**config.mk**
```make
export PLATFORM = ihp-sg13g2
export DESIGN_NAME = sprite_draw_scheduler
export DESIGN_NICKNAME = d
export VERILOG_FILES = /design/src/rtl/sprite_sched_pkg.sv /design/src/rtl/sprite_draw_scheduler_rr_arbiter.sv /design/src/rtl/sprite_draw_scheduler.sv
export SDC_FILE = /design/constraint.sdc
export NUM_CORES = 1
export LEC_CHECK = 0
export ABC_AREA = 1
export CORE_MARGIN = 24
export CORE_UTILIZATION = 45
export DETAILED_ROUTE_END_ITERATION = 10
export DONT_BUFFER_PORTS = 1
export MAX_ROUTING_LAYER = Metal4
export PLACE_DENSITY = 0.62
export SYNTH_ARGS = -nofsm -noshare
export SYNTH_HDL_FRONTEND = slang
export SYNTH_SLANG_ARGS = --single-unit
```
**constraint.sdc**
```tcl
create_clock -name Clock -period 3.5 [get_ports Clock]
set_input_delay 0.7 -clock Clock [delete_from_list [all_inputs] [get_ports Clock]]
set_output_delay 0.7 -clock Clock [all_outputs]
set_load 0.01 [all_outputs]
```
**src/rtl/sprite_sched_pkg.sv**
```systemverilog
// Shared types and constants for the sprite draw scheduler and the drawSprite engine.
package sprite_sched_pkg;

    typedef enum logic [1:0] {
        ST_IDLE    = 2'd0,
        ST_ISSUE   = 2'd1,
        ST_RELEASE = 2'd2,
        ST_ACK     = 2'd3
    } sched_state_t;

    localparam int X_W      = 8;
    localparam int Y_W      = 7;
    localparam int SPRITE_W = 3;
    localparam int ANIM_W   = 3;
    localparam int SIZE_W   = 5;
    localparam int ID_W     = 3;
    localparam int WDOG_W   = 17;
    localparam int MAX_REQ  = 8;

    // Pixel value the engine treats as "do not draw".
    localparam logic [8:0] TRANSPARENT_COLOUR = 9'b100101110;

    typedef struct packed {
        logic [X_W-1:0]      x;
        logic [Y_W-1:0]      y;
        logic [SPRITE_W-1:0] sprite;
        logic [ANIM_W-1:0]   anim;
        logic [SIZE_W-1:0]   width;
        logic [SIZE_W-1:0]   height;
    } sprite_fields_t;

    function automatic logic is_zero_size(input sprite_fields_t f);
        return (f.width == '0) || (f.height == '0);
    endfunction

endpackage

```
**src/rtl/sprite_draw_scheduler_rr_arbiter.sv**
```systemverilog
// Combinational round-robin pick: first high request at or after Ptr, wrapping.
module rr_arbiter
    import sprite_sched_pkg::*;
#(
    parameter int NUM_REQ = 4
) (
    input  logic [NUM_REQ-1:0] Req,
    input  logic [ID_W-1:0]    Ptr,
    output logic [NUM_REQ-1:0] Grant,
    output logic [ID_W-1:0]    GrantIdx,
    output logic               Any
);

    localparam logic [ID_W:0] N_W = (ID_W+1)'(NUM_REQ);

    logic [MAX_REQ-1:0] w_req_pad;
    logic [NUM_REQ-1:0] w_rot;
    logic [ID_W-1:0]    w_offset;
    logic [ID_W:0]      w_sum;

    assign w_req_pad = MAX_REQ'(Req);

    // w_rot[k] is the request k positions after Ptr.
    genvar gi;
    generate
        for (gi = 0; gi < NUM_REQ; gi++) begin : g_rot
            logic [ID_W:0]   w_pos;
            logic [ID_W-1:0] w_wrapped;
            assign w_pos     = {1'b0, Ptr} + (ID_W+1)'(gi);
            assign w_wrapped = (w_pos >= N_W) ? ID_W'(w_pos - N_W) : ID_W'(w_pos);
            assign w_rot[gi] = w_req_pad[w_wrapped];
        end
    endgenerate

    always_comb begin
        w_offset = '0;
        for (int k = NUM_REQ - 1; k >= 0; k--) begin
            if (w_rot[k]) begin
                w_offset = ID_W'(k);
            end
        end
    end

    assign Any      = |Req;
    assign w_sum    = {1'b0, Ptr} + {1'b0, w_offset};
    assign GrantIdx = (w_sum >= N_W) ? ID_W'(w_sum - N_W) : ID_W'(w_sum);

    always_comb begin
        Grant = '0;
        for (int k = 0; k < NUM_REQ; k++) begin
            Grant[k] = Any && (GrantIdx == ID_W'(k));
        end
    end

endmodule

```
**src/rtl/sprite_draw_scheduler.sv**
```systemverilog
// Shares one drawSprite engine among NUM_REQ requesters: round-robin grant,
// parameter latch, Enable/Done handshake with watchdog, one-cycle Ack.
module sprite_draw_scheduler
    import sprite_sched_pkg::*;
#(
    parameter int NUM_REQ = 4,
    parameter int TIMEOUT = 65535
) (
    input  logic                         Clock,
    input  logic                         Resetn,
    input  logic [NUM_REQ-1:0]           Req,
    input  logic [X_W*NUM_REQ-1:0]       ReqX,
    input  logic [Y_W*NUM_REQ-1:0]       ReqY,
    input  logic [SPRITE_W*NUM_REQ-1:0]  ReqSprite,
    input  logic [ANIM_W*NUM_REQ-1:0]    ReqAnim,
    input  logic [SIZE_W*NUM_REQ-1:0]    ReqWidth,
    input  logic [SIZE_W*NUM_REQ-1:0]    ReqHeight,
    input  logic                         EngDone,
    output logic                         EngEnable,
    output logic [X_W-1:0]               EngX,
    output logic [Y_W-1:0]               EngY,
    output logic [SPRITE_W-1:0]          EngSprite,
    output logic [ANIM_W-1:0]            EngAnim,
    output logic [SIZE_W-1:0]            EngWidth,
    output logic [SIZE_W-1:0]            EngHeight,
    output logic [NUM_REQ-1:0]           Ack,
    output logic [ID_W-1:0]              GrantId,
    output logic                         Busy,
    output logic                         Timeout
);

    sched_state_t       r_state;
    logic [ID_W-1:0]    r_ptr;
    logic [ID_W-1:0]    r_grant_id;
    logic [NUM_REQ-1:0] r_grant;
    logic [NUM_REQ-1:0] r_ack;
    sprite_fields_t     r_fields;
    logic [WDOG_W-1:0]  r_wdog;
    logic               r_eng_enable;
    logic               r_busy;
    logic               r_timeout;

    logic [NUM_REQ-1:0] w_grant;
    logic [ID_W-1:0]    w_grant_idx;
    logic               w_any;
    sprite_fields_t     w_fields [MAX_REQ];
    sprite_fields_t     w_sel;
    logic [WDOG_W-1:0]  w_wdog_next;
    logic [ID_W-1:0]    w_ptr_next;

    rr_arbiter #(.NUM_REQ(NUM_REQ)) u_arb (
        .Req      (Req),
        .Ptr      (r_ptr),
        .Grant    (w_grant),
        .GrantIdx (w_grant_idx),
        .Any      (w_any)
    );

    // Unpack per-requester fields into a fixed 8-entry table so the 3-bit index is always in range.
    genvar gi;
    generate
        for (gi = 0; gi < MAX_REQ; gi++) begin : g_fields
            if (gi < NUM_REQ) begin : g_live
                assign w_fields[gi] = '{
                    x:      ReqX[gi*X_W +: X_W],
                    y:      ReqY[gi*Y_W +: Y_W],
                    sprite: ReqSprite[gi*SPRITE_W +: SPRITE_W],
                    anim:   ReqAnim[gi*ANIM_W +: ANIM_W],
                    width:  ReqWidth[gi*SIZE_W +: SIZE_W],
                    height: ReqHeight[gi*SIZE_W +: SIZE_W]
                };
            end else begin : g_pad
                assign w_fields[gi] = '0;
            end
        end
    endgenerate

    assign w_sel       = w_fields[w_grant_idx];
    assign w_wdog_next = r_wdog + WDOG_W'(1);
    assign w_ptr_next  = (r_grant_id == ID_W'(NUM_REQ - 1)) ? '0 : r_grant_id + ID_W'(1);

    always_ff @(posedge Clock or negedge Resetn) begin
        if (!Resetn) begin
            r_state      <= ST_IDLE;
            r_ptr        <= '0;
            r_grant_id   <= '0;
            r_grant      <= '0;
            r_ack        <= '0;
            r_fields     <= '0;
            r_wdog       <= '0;
            r_eng_enable <= 1'b0;
            r_busy       <= 1'b0;
            r_timeout    <= 1'b0;
        end else begin
            r_ack        <= '0;
            // Enable trails the state by one cycle: rises after grant, falls after Done.
            r_eng_enable <= (r_state == ST_ISSUE);
            case (r_state)
                ST_IDLE: begin
                    if (w_any) begin
                        r_fields   <= w_sel;
                        r_grant_id <= w_grant_idx;
                        r_grant    <= w_grant;
                        r_wdog     <= '0;
                        r_busy     <= 1'b1;
                        r_state    <= is_zero_size(w_sel) ? ST_ACK : ST_ISSUE;
                    end
                end
                ST_ISSUE: begin
                    r_wdog <= w_wdog_next;
                    if (EngDone) begin
                        r_state <= ST_RELEASE;
                    end else if (w_wdog_next == WDOG_W'(TIMEOUT)) begin
                        r_timeout <= 1'b1;
                        r_state   <= ST_RELEASE;
                    end
                end
                ST_RELEASE: begin
                    if (!EngDone) begin
                        r_state <= ST_ACK;
                    end
                end
                ST_ACK: begin
                    r_ack   <= r_grant;
                    r_ptr   <= w_ptr_next;
                    r_wdog  <= '0;
                    r_busy  <= 1'b0;
                    r_state <= ST_IDLE;
                end
                default: r_state <= ST_IDLE;
            endcase
        end
    end

    assign EngEnable = r_eng_enable;
    assign EngX      = r_fields.x;
    assign EngY      = r_fields.y;
    assign EngSprite = r_fields.sprite;
    assign EngAnim   = r_fields.anim;
    assign EngWidth  = r_fields.width;
    assign EngHeight = r_fields.height;
    assign Ack       = r_ack;
    assign GrantId   = r_grant_id;
    assign Busy      = r_busy;
    assign Timeout   = r_timeout;

endmodule

```
==> results of run 1 <==
## registers in the layout, indices dropped and copies added (netlist names), 2 cells and up
register / count
r_wdog: 17
EngX: 8
EngY: 7
EngHeight: 5
EngWidth: 5
Ack: 4
r_grant: 4
EngAnim: 3
EngSprite: 3
GrantId: 2
r_ptr: 2
r_state: 2
## layer usage
metal	part of all wire, %	vias up	routed length [um]
Metal1	-	1741	-
Metal2	53	1533	8807
Metal3	45	57	7433
Metal4	1.8	0	304
Metal5	0	-	0
## synthesized netlist by cell type (5+ instances only)
cell | n | area [sq um]
nor2b_1 | 13 | 117.9
a21oi_1 | 38 | 344.7
nor3_1 | 7 | 63.50
o21ai_1 | 28 | 254.0
inv_1 | 53 | 288.5
mux2_1 | 5 | 90.72
nor2_1 | 29 | 210.5
a22oi_1 | 23 | 249.5
nor2_2 | 12 | 130.6
xnor2_1 | 7 | 101.6
buf_1 | 14 | 101.6
nand2_1 | 107 | 776.6
nand3_1 | 27 | 244.9
nand2_2 | 19 | 206.8
dfrbpq_1 | 65 | 3184
a221oi_1 | 13 | 188.7
nand2b_1 | 5 | 45.36
## final timing paths
| path | end | depth (start not counted) |
|---|---|---|
| max in group asynchronous | EngHeight[4]$_DFFE_PN0P_ | 0 |
| setup reg to reg | EngX[1]$_DFFE_PN0P_ | 16 |
| hold / removal | Ack[3]$_DFF_PN0_ | 1 |
| setup / recovery | EngX[1]$_DFFE_PN0P_ | 16 |
| min in group asynchronous | EngY[3]$_DFFE_PN0P_ | 0 |
| hold reg to reg | Ack[3]$_DFF_PN0_ | 1 |
## cells in the final DEF, fill, tap and decap left out, types with 2 or more instances in the layout
master	instances
inv_2	2
a221oi_1	13
nor2b_2	3
a22oi_1	23
nor2_2	12
dfrbpq_1	65
buf_8	16
mux2_1	5
nand2b_1	5
nor4_1	2
nor3_1	7
nand2_2	19
nor2b_1	13
nand4_1	3
xnor2_1	7
inv_1	68
nand3_1	27
a21oi_1	38
nor3_2	2
o21ai_1	28
xor2_1	2
nor2_1	29
nand2_1	107
buf_1	26
a21o_1	2
## stage by stage
stage	util, %	hold slack [ns]	cells
floorplan	-	0.2562	495
global placement	45.85	0.2633	497
detailed placement	45.85	0.2627	497
CTS	48.99	0.2709	529
global route	48.99	0.2851	529
finish	48.99	0.2721	529
## logic make-up (layout without fill, tap and decap cells)
| group | after synthesis | in the layout | synth area share, % |
|---|---|---|---|
| flops | 65 | 65 | 45.32 |
| mux | 5 | 5 | 1.291 |
| simple gates | 231 | 231 | 27.66 |
| xor+xnor | 9 | 9 | 1.859 |
| buf+inv | 80 | 114 | 8.651 |
| compound gates | 104 | 104 | 15.12 |
| other cells | 1 | 1 | 0.1033 |
## cell type report
cell class / count / area share [%]
flip-flops and latches: 65 / 43.06
tie cells: 1 / 0.09814
repair buffers: 26 / 2.552
clock inverters: 15 / 1.104
clock buffers: 17 / 5.299
inverters: 56 / 4.244
multi-input cells: 349 / 43.65
## critical path: cells and delay by family (launching register included)
family                 cells  cell delay [ns]
AO/OA/AOI/OAI              4             0.39
buffers and inverters      5             0.93
flip-flops                 1             0.21
AND/OR/NAND/NOR            7             0.76
==> impl_metrics.ini, run 1 <==
[floorplan]
taps = 0
core_sq_mm = 0.01510
die_h_um = 173.0
dieArea_sq_mm = 0.02992
rows = 32
initial_core_util_pct = 46.55
ios = 172
die_w_um = 173.0

[critical_path]
r2r_start = r_ptr[0]$_DFFE_PN0P_
required_ns = 3.71
r2r_slack_ns = 1.07
path_max_fanout = 8
cp_slowest_cell = nor2_1
startpoint = r_ptr[0]$_DFFE_PN0P_
critical_path.endpoint_type = register
crit_path_cell_trace = buf_1 -> inv_2 -> nand2_1 -> nand2_1 -> o21ai_1 -> nand3_1 -> nand2_2 -> nand2_2 -> nor2_1 -> buf_1 -> buf_1 -> buf_1 -> a22oi_1 -> nand2_1 -> a21oi_1 -> o21ai_1
startpoint_type = register
max_stage_delay_ns = 0.28
criticalPathCategory = reg2reg
cp_common_cell = buf_1
cp_data_arrival_time_ns = 2.64

[route]
drtAntennaViolNets = 0
vias = 3331
viasPerCell = 6.297
finalWirelength_mm = 16.55
drc = 0
first_iter_violations = 137
drt-pass1-iter-count = 4
wl_per_cell_um = 31.28

[layout]
register_area_sq_mm = 0.003184
num-nets-final = 647
final_area_sq_mm = 0.007395
multi_input_area_sq_mm = 0.003228
area_delta_synth_final_pct = 5.241
fillCellCount = 904
diodes = 0
layout-drive-gt1-share_pct = 10.59

[sta]
worst_pin_slew_ns = 0.2980
finalMaxSlewViolations = 0
drv_fanout = 1
fin_setup_tns_ns = 0
min_period_ns = 2.435
fmax_mhz = 410.7
fin_crit_sh_pct = 69.56
setup_viol = 0
maxSlewHeadroom_pct = 88.12
fin_skew_ns = 0.005155
rsz0062_at_grt = no
hold_viol = 0
finalWorstSetupSlack_ns = 1.065

[synth]
synth_area_sq_mm = 0.007027
synthCells = 495
yosysWarnings = 1
synth-main-ff-cell = dfrbpq_1
syn-num-nets = 626
postSynthAreaPerCell_sq_um = 14.20
synth-seq-cells = 65
yosysSeqAreaShare_pct = 45.32
yosysUniqueCellTypes = 32

[global_routing]
grt_pass1_wl_mm = 24.46
grt_pass1_vias = 3448
grt_start_max_net_pins = 66
grt_busiest_layer = Metal2
overflow = 0
gr-usage-metal4_pct = 0.08736
metal3_usage_pct = 12.09
antenna_found_initial = 0
grt_usage_pct = 10.16
use_metal2_pct = 17.76

[clock_tree]
clock_path_buffers = 2
clock_sinks = 65
cts_setup_buffers = 0
post_cts_resized = 0
htreeDepth = 4
cts_made_buffers = 17
clock_latency_ns = 0.34
cts_tree = done
clk_root_buffer_cell = buf_4
clk_pin_slew_worst_paths_ns = 0.03
hold_buffers = 0

[placed_design]
post-dp-hpwl_mm = 13.54
portBuffers = 0
placed_cell_area_sq_mm = 0.006922
place.gp.congestion = 0.7847
place_ws_ns = 0.9224

[min_path]
min_from = r_grant[3]$_DFFE_PN0P_
hold_class = reg2reg

[status]
status = complete, but fails checks
violations = fanout limit

[run]
maxCapViolations = 0
Power of run 1 is left out: the tool's default activity adds up to more than one toggle a clock period on the data nets, which glitch-free logic cannot reach.
==> run 2, diff against run 1 <==
--- a/config.mk
+++ b/config.mk
@@ -5,13 +5,13 @@
 export SDC_FILE = /design/constraint.sdc
 export NUM_CORES = 1
 export LEC_CHECK = 0
-export ABC_AREA = 1
+export ABC_AREA = 0
 export CORE_MARGIN = 24
 export CORE_UTILIZATION = 45
 export DETAILED_ROUTE_END_ITERATION = 10
 export DONT_BUFFER_PORTS = 1
 export MAX_ROUTING_LAYER = Metal4
-export PLACE_DENSITY = 0.62
+export PLACE_DENSITY = 0.64
 export SYNTH_ARGS = -nofsm -noshare
 export SYNTH_HDL_FRONTEND = slang
 export SYNTH_SLANG_ARGS = --single-unit
==> constraint.sdc (replaced) <==
create_clock -name Clock -period 2.13 [get_ports Clock]
set_input_delay 0.426 -clock Clock [delete_from_list [all_inputs] [get_ports Clock]]
set_output_delay 0.426 -clock Clock [all_outputs]
set_load 0.01 [all_outputs]
==> run 2 against run 1 <==
Against the previous run:
- the flow still finishes with violations (fanout limit)
- wire length grew 1.9%
- synthesized cell count down 5.9%
- first-iteration DRC count grew 60%
- via count grew 3.1%
- register-to-register slack got worse by 0.68 ns
- critical path depth fell by 6
- area after synthesis shrank 0.23%
- highest routed layer unchanged
==> impl_metrics.ini, run 2 <==
[layout]
final_core_util_pct = 48.69
multi_input_area_sq_mm = 0.003221
diodes = 0
layout-drive-gt1-share_pct = 4.444
layout_common_cells = dfrbpq_1 (65), o21ai_1 (65), nand2_1 (52)
area_delta_synth_final_pct = 4.839
largest_reg_flops = 17
regMostFlops = r_wdog
num-nets-final = 613
fillCellCount = 911
register_area_sq_mm = 0.003184

[synth]
ys_top_cells_by_count = dfrbpq_1 (65), o21ai_1 (65), nand2_1 (52)
syn-num-nets = 597
synth-xor-area-share_pct = 0.6212
synth_top_area_share_pct = 45.43
synthCells = 466
synth-main-ff-cell = dfrbpq_1
postSynthAreaPerCell_sq_um = 15.04
yosysSeqAreaShare_pct = 45.43
synth_area_leaders = dfrbpq_1 (45%), o21ai_1 (8.4%), a221oi_1 (6.2%)
synth-seq-cells = 65
synthSimpleGateAreaFrac_pct = 17.37
synth.area.mux_share_pct = 2.589
synth_area_sq_mm = 0.007011
yosysUniqueCellTypes = 31
synth_comb_area_leader = compound AO/OA/AOI/OAI gates
yosysTopAreaCell = dfrbpq_1
synth-compound-area-share_pct = 25.35
yosysWarnings = 1

[sta]
finalWorstSetupSlack_ns = 0.3814
setup_viol = 0
fin_skew_ns = 0.002584
fin_crit_sh_pct = 82.09
worst_pin_slew_ns = 0.3940
hold_viol = 0
finalMaxSlewViolations = 0
min_period_ns = 1.749
fin_setup_tns_ns = 0
rsz0062_at_grt = no
fmax_mhz = 571.9
drv_fanout = 1
maxSlewHeadroom_pct = 84.29

[min_path]
hold_class = in2async

[power_and_ir_drop]
switching_share_pct = 30.16
internal_power_mw = 3.387
powerDensity_mw_per_mm2 = 659.9
ir_worst_vdd_v = 0.008939
seq_power_share_pct = 52.9
leakage_nw = 513.5
power_mw = 4.850
p_switching_mw = 1.463
clock_power_share_pct = 19.5
p_comb_share_pct = 27.6

[global_routing]
grt_busiest_layer = Metal2
antenna_found_initial = 0
gr-usage-metal4_pct = 0
grt_pass1_vias = 3478
overflow = 0
grt_start_max_net_pins = 66
grt_usage_pct = 10.36
metal3_usage_pct = 12.81
grt_pass1_wl_mm = 25.37
use_metal2_pct = 17.57

[critical_path]
startpoint = r_ptr[1]$_DFFE_PN0P_
path_max_fanout = 7
startpoint_type = register
worst_r2r_endpoint = r_state[1]$_DFFE_PN0P_
cp_slowest_cell = nand3_1
r2r_start = r_ptr[1]$_DFFE_PN0P_
required_ns = 2.33
criticalPathCategory = reg2reg
r2r_slack_ns = 0.38
crit_end = r_state[1]$_DFFE_PN0P_
max_stage_delay_ns = 0.28
cp_data_arrival_time_ns = 1.95
r2r_cells = 10
crit_path_cell_trace = buf_1 -> nor2_1 -> o21ai_1 -> nand3_1 -> buf_1 -> a221oi_1 -> nand2_1 -> nor2_1 -> nand4_1 -> nand4_1
critical_path.endpoint_type = register

[floorplan]
core_sq_mm = 0.01510
die_h_um = 172.8
ios = 172
rows = 32
die_w_um = 172.8
initial_core_util_pct = 46.44
dieArea_sq_mm = 0.02987
taps = 0

[clock_tree]
hold_buffers = 0
clock_path_buffers = 2
cts_tree = done
clk_root_buffer_cell = buf_4
cts_setup_buffers = 0
clock_latency_ns = 0.33
cts_made_buffers = 17
htreeDepth = 4
post_cts_resized = 0
clock_sinks = 65
clk_pin_slew_worst_paths_ns = 0.03

[route]
drc = 0
drtAntennaViolNets = 0
wl_metal4_um = 341
viasPerCell = 6.939
drt-pass1-iter-count = 4
vias = 3435
routed-wl-metal3_mm = 8.218
first_iter_violations = 219
wl_per_cell_um = 34.05
wirelength_metal2_mm = 8.294
finalWirelength_mm = 16.85

[placed_design]
place_ws_ns = 0.2624
post-dp-hpwl_mm = 13.65
portBuffers = 0
place.gp.congestion = 0.7894

[status]
status = complete, but fails checks
violations = fanout limit

[run]
maxCapViolations = 0
## run 2: worst min path at each step
| stage | slack (ns) | cells past startpoint | to | start |
|---|---|---|---|---|
| after CTS | 0.23 | 0 | r_wdog[13]$_DFFE_PN0P_ | Resetn |
| final | 0.21 | 0 | r_wdog[13]$_DFFE_PN0P_ | Resetn |
| after global routing | 0.23 | 0 | r_wdog[13]$_DFFE_PN0P_ | Resetn |
| after floorplan | 0.25 | 1 | Ack[0]$_DFF_PN0_ | r_grant[0]$_DFFE_PN0P_ |
| after detailed placement | 0.27 | 1 | Ack[2]$_DFF_PN0_ | r_grant[2]$_DFFE_PN0P_ |
| after global placement | 0.26 | 1 | Ack[1]$_DFF_PN0_ | r_grant[1]$_DFFE_PN0P_ |
## run 2: logic make-up after synthesis
family | count (synthesis)
AOI/OAI and AO/OA | 166
and+or+nand+nor | 146
buffers and inverters | 75
DFF | 65
muxes | 10
xor gates and xnor gates | 3
other | 1
## run 2: cell type report
cell class,count,share of cell area [%]
Multi-Input combinational cell,325,43.82
Sequential cell,65,43.32
Clock buffer,17,5.332
Timing Repair Buffer,40,3.950
Inverter,32,2.370
Clock inverter,15,1.111
Tie cell,1,0.09874
## run 2: through the flow
step,hold WS (ns),cells,instance area [sq um]
3_3_place_gp,0.2639,463,6877
5_1_grt,0.2269,495,7350
3_5_place_dp,0.2682,463,6877
2_1_floorplan,0.2541,466,7011
6_report,0.2055,495,7350
4_1_cts,0.2338,495,7350
## run 2: metal layers
| metal | part of all wire [%] | up-vias |
|---|---|---|
| Metal2 | 49 | 1590 |
| Metal5 | 0 | - |
| Metal3 | 49 | 87 |
| Metal1 | - | 1758 |
| Metal4 | 2.0 | 0 |
## run 2: critical path, delay by kind of cell, from the launching register on
kind                   cells  cell delay (ns)
AOI/OAI and AO/OA          2             0.22
buffers and inverters      2             0.36
DFF                        1             0.22
and+or+nand+nor            6             0.82
## run 2: power by group through the flow
stage	Combinational [mW]	Sequential (mW)	Clock, mW
after floorplan	1.14	2.45	0
final	1.34	2.57	0.944
after global placement	1.30	2.59	0
after CTS	1.35	2.58	0.971
after global routing	1.54	2.61	1.03
after detailed placement	1.35	2.59	0
(Power assumes the default switching activity.)
==> run 3, diff against run 2 <==
--- a/config.mk
+++ b/config.mk
@@ -11,7 +11,7 @@
 export DETAILED_ROUTE_END_ITERATION = 10
 export DONT_BUFFER_PORTS = 1
 export MAX_ROUTING_LAYER = Metal4
-export PLACE_DENSITY = 0.64
+export PLACE_DENSITY = 0.62
 export SYNTH_ARGS = -nofsm -noshare
 export SYNTH_HDL_FRONTEND = slang
 export SYNTH_SLANG_ARGS = --single-unit
==> constraint.sdc (replaced) <==
create_clock -name Clock -period 1.8 [get_ports Clock]
set_input_delay 0.36 -clock Clock [delete_from_list [all_inputs] [get_ports Clock]]
set_output_delay 0.36 -clock Clock [all_outputs]
set_load 0.01 [all_outputs]
==> run 3 against run 2 <==
Against the previous run:
- the run still ends with fanout limit unresolved
- first-iteration DRC count is 13% higher
- core utilization is 0.53 points higher
- non-clock buffer count is 1 higher
- clock power is 19% higher
- global-route usage hardly changed
- cell count is 0.20% higher
- sequential power is 18% higher
- maximum frequency is 5.8% higher
- setup slack worse by 0.23 ns
- critical path depth stayed put
- wire length is 2.5% higher
- critical endpoint is now EngY[4]$_DFFE_PN0P_
==> impl_metrics.ini, run 3 (synthesis results as in run 2) <==
[status]
status = complete, but fails checks
violations = fanout limit

[layout]
area_delta_synth_final_pct = 5.978
register_area_sq_mm = 0.003184
multi_input_area_sq_mm = 0.003221
regMostFlops = r_wdog
fillCellCount = 889
diodes = 0
largest_reg_flops = 17
layout-drive-gt1-share_pct = 6.250
num-nets-final = 614
final_area_sq_mm = 0.007430
layout_common_cells = dfrbpq_1 (65), o21ai_1 (65), nand2_1 (52)

[clock_tree]
hold_buffers = 0
htreeDepth = 4
clock_latency_ns = 0.33
clk_pin_slew_worst_paths_ns = 0.03
clk_root_buffer_cell = buf_4
cts_made_buffers = 17
cts_tree = done
clock_sinks = 65
clock_path_buffers = 2

[critical_path]
startpoint_type = register
path_max_fanout = 8
cp_data_arrival_time_ns = 1.85
critical_path.endpoint_type = register
required_ns = 2.00
criticalPathCategory = reg2reg
startpoint = r_ptr[1]$_DFFE_PN0P_
r2r_start = r_ptr[1]$_DFFE_PN0P_

[global_routing]
gr-usage-metal4_pct = 0
grt_start_max_net_pins = 66
overflow = 0
grt_usage_pct = 10.41
grt_pass1_vias = 3509
use_metal2_pct = 17.46
grt_pass1_wl_mm = 25.31
antenna_found_initial = 0
grt_busiest_layer = Metal2
metal3_usage_pct = 13.02

[route]
vias = 3500
drtAntennaViolNets = 0
drc = 0
finalWirelength_mm = 17.27
wl_per_cell_um = 34.82
drt-pass1-iter-count = 4
first_iter_violations = 247
viasPerCell = 7.056

[sta]
finalMaxSlewViolations = 0
fin_crit_sh_pct = 91.84
rsz0062_at_grt = no
worst_pin_slew_ns = 0.3520
hold_viol = 0
fin_skew_ns = 0.002484
maxSlewHeadroom_pct = 85.96
drv_fanout = 1
fmax_mhz = 604.9
setup_viol = 0
fin_setup_tns_ns = 0
min_period_ns = 1.653

[min_path]
hold_class = in2async

[floorplan]
die_h_um = 172.8
initial_core_util_pct = 46.44
core_sq_mm = 0.01510
dieArea_sq_mm = 0.02987
taps = 0
rows = 32
ios = 172
die_w_um = 172.8

[power_and_ir_drop]
ir_worst_vdd_v = 0.01019
leakage_nw = 513.4
powerDensity_mw_per_mm2 = 783.7

[placed_design]
place.gp.congestion = 0.7852
placed_cell_area_sq_mm = 0.006942
post-dp-hpwl_mm = 14.03
portBuffers = 0

[run]
maxCapViolations = 0
-- run 3: cell count changes in the layout (fill, tap and decap cells not counted), sizes merged --
cell  previous run  this run
buf             57        58
-- run 3: final timing paths --
| kind | endpoint | slack [ns] | cells past startpoint |
|---|---|---|---|
| min in group Clock | r_state[0]$_DFFE_PN0P_ | 0.20 | 3 |
| worst min-delay path | r_wdog[1]$_DFFE_PN0P_ | 0.14 | 0 |
| max in group asynchronous | EngY[0]$_DFFE_PN0P_ | 1.62 | 0 |
| worst max register to register | EngY[4]$_DFFE_PN0P_ | 0.15 | 10 |
| worst min register to register | Ack[3]$_DFF_PN0_ | 0.27 | 1 |
| worst max-delay path | EngY[4]$_DFFE_PN0P_ | 0.15 | 10 |
-- run 3: power by group --
| group | total [mW] | internal, mW | switching, mW |
|---|---|---|---|
| Sequential | 3.04 | 2.67 | 0.367 |
| Combinational | 1.66 | 0.704 | 0.959 |
| Clock | 1.12 | 0.693 | 0.425 |
-- run 3: repair_timing --
item / in CTS / in global routing
endpoints found under the setup margin: 0 / 9
resized for setup: 0 / 2
setup buffers: 0 / 1
-- run 3: worst max-delay path, cell delays in order (launching register included) --
cell	delay [ns]
dfrbpq_1	0.26
and2_1	0.16
a221oi_1	0.09
o21ai_1	0.31
buf_8	0.17
buf_4	0.12
buf_2	0.13
a22oi_1	0.10
inv_1	0.04
a221oi_1	0.04
o21ai_1	0.10
-- run 3: metal layers --
layer	routed length, um	share of wire [%]
Metal2	8641	50
Metal3	8281	48
Metal4	349	2.0
Metal5	0	0
-- run 3: area by class of cell --
type                       count  share of cell area (%)
clock buffer                  17                   5.275
clock inverter                15                   1.099
tie                            1                 0.09768
multi-input combinational    325                   43.35
timing repair buffer          41                   4.982
inverter                      32                   2.344
sequential                    65                   42.86
-- run 3: metrics by stage --
stage               utilization [%]  hold slack [ns]  setup slack, ns  power [mW]  std cells
detailed placement            45.99           0.2650          0.07496       4.733        463
global placement              45.99           0.2628           0.1725       4.684        463
CTS                           49.12           0.1679           0.1157       5.859        495
finish                        49.22           0.1380           0.1469       5.823        496
floorplan                         -           0.2541           0.3539       4.247        466
global route                  49.22           0.1593         0.008787       6.180        496
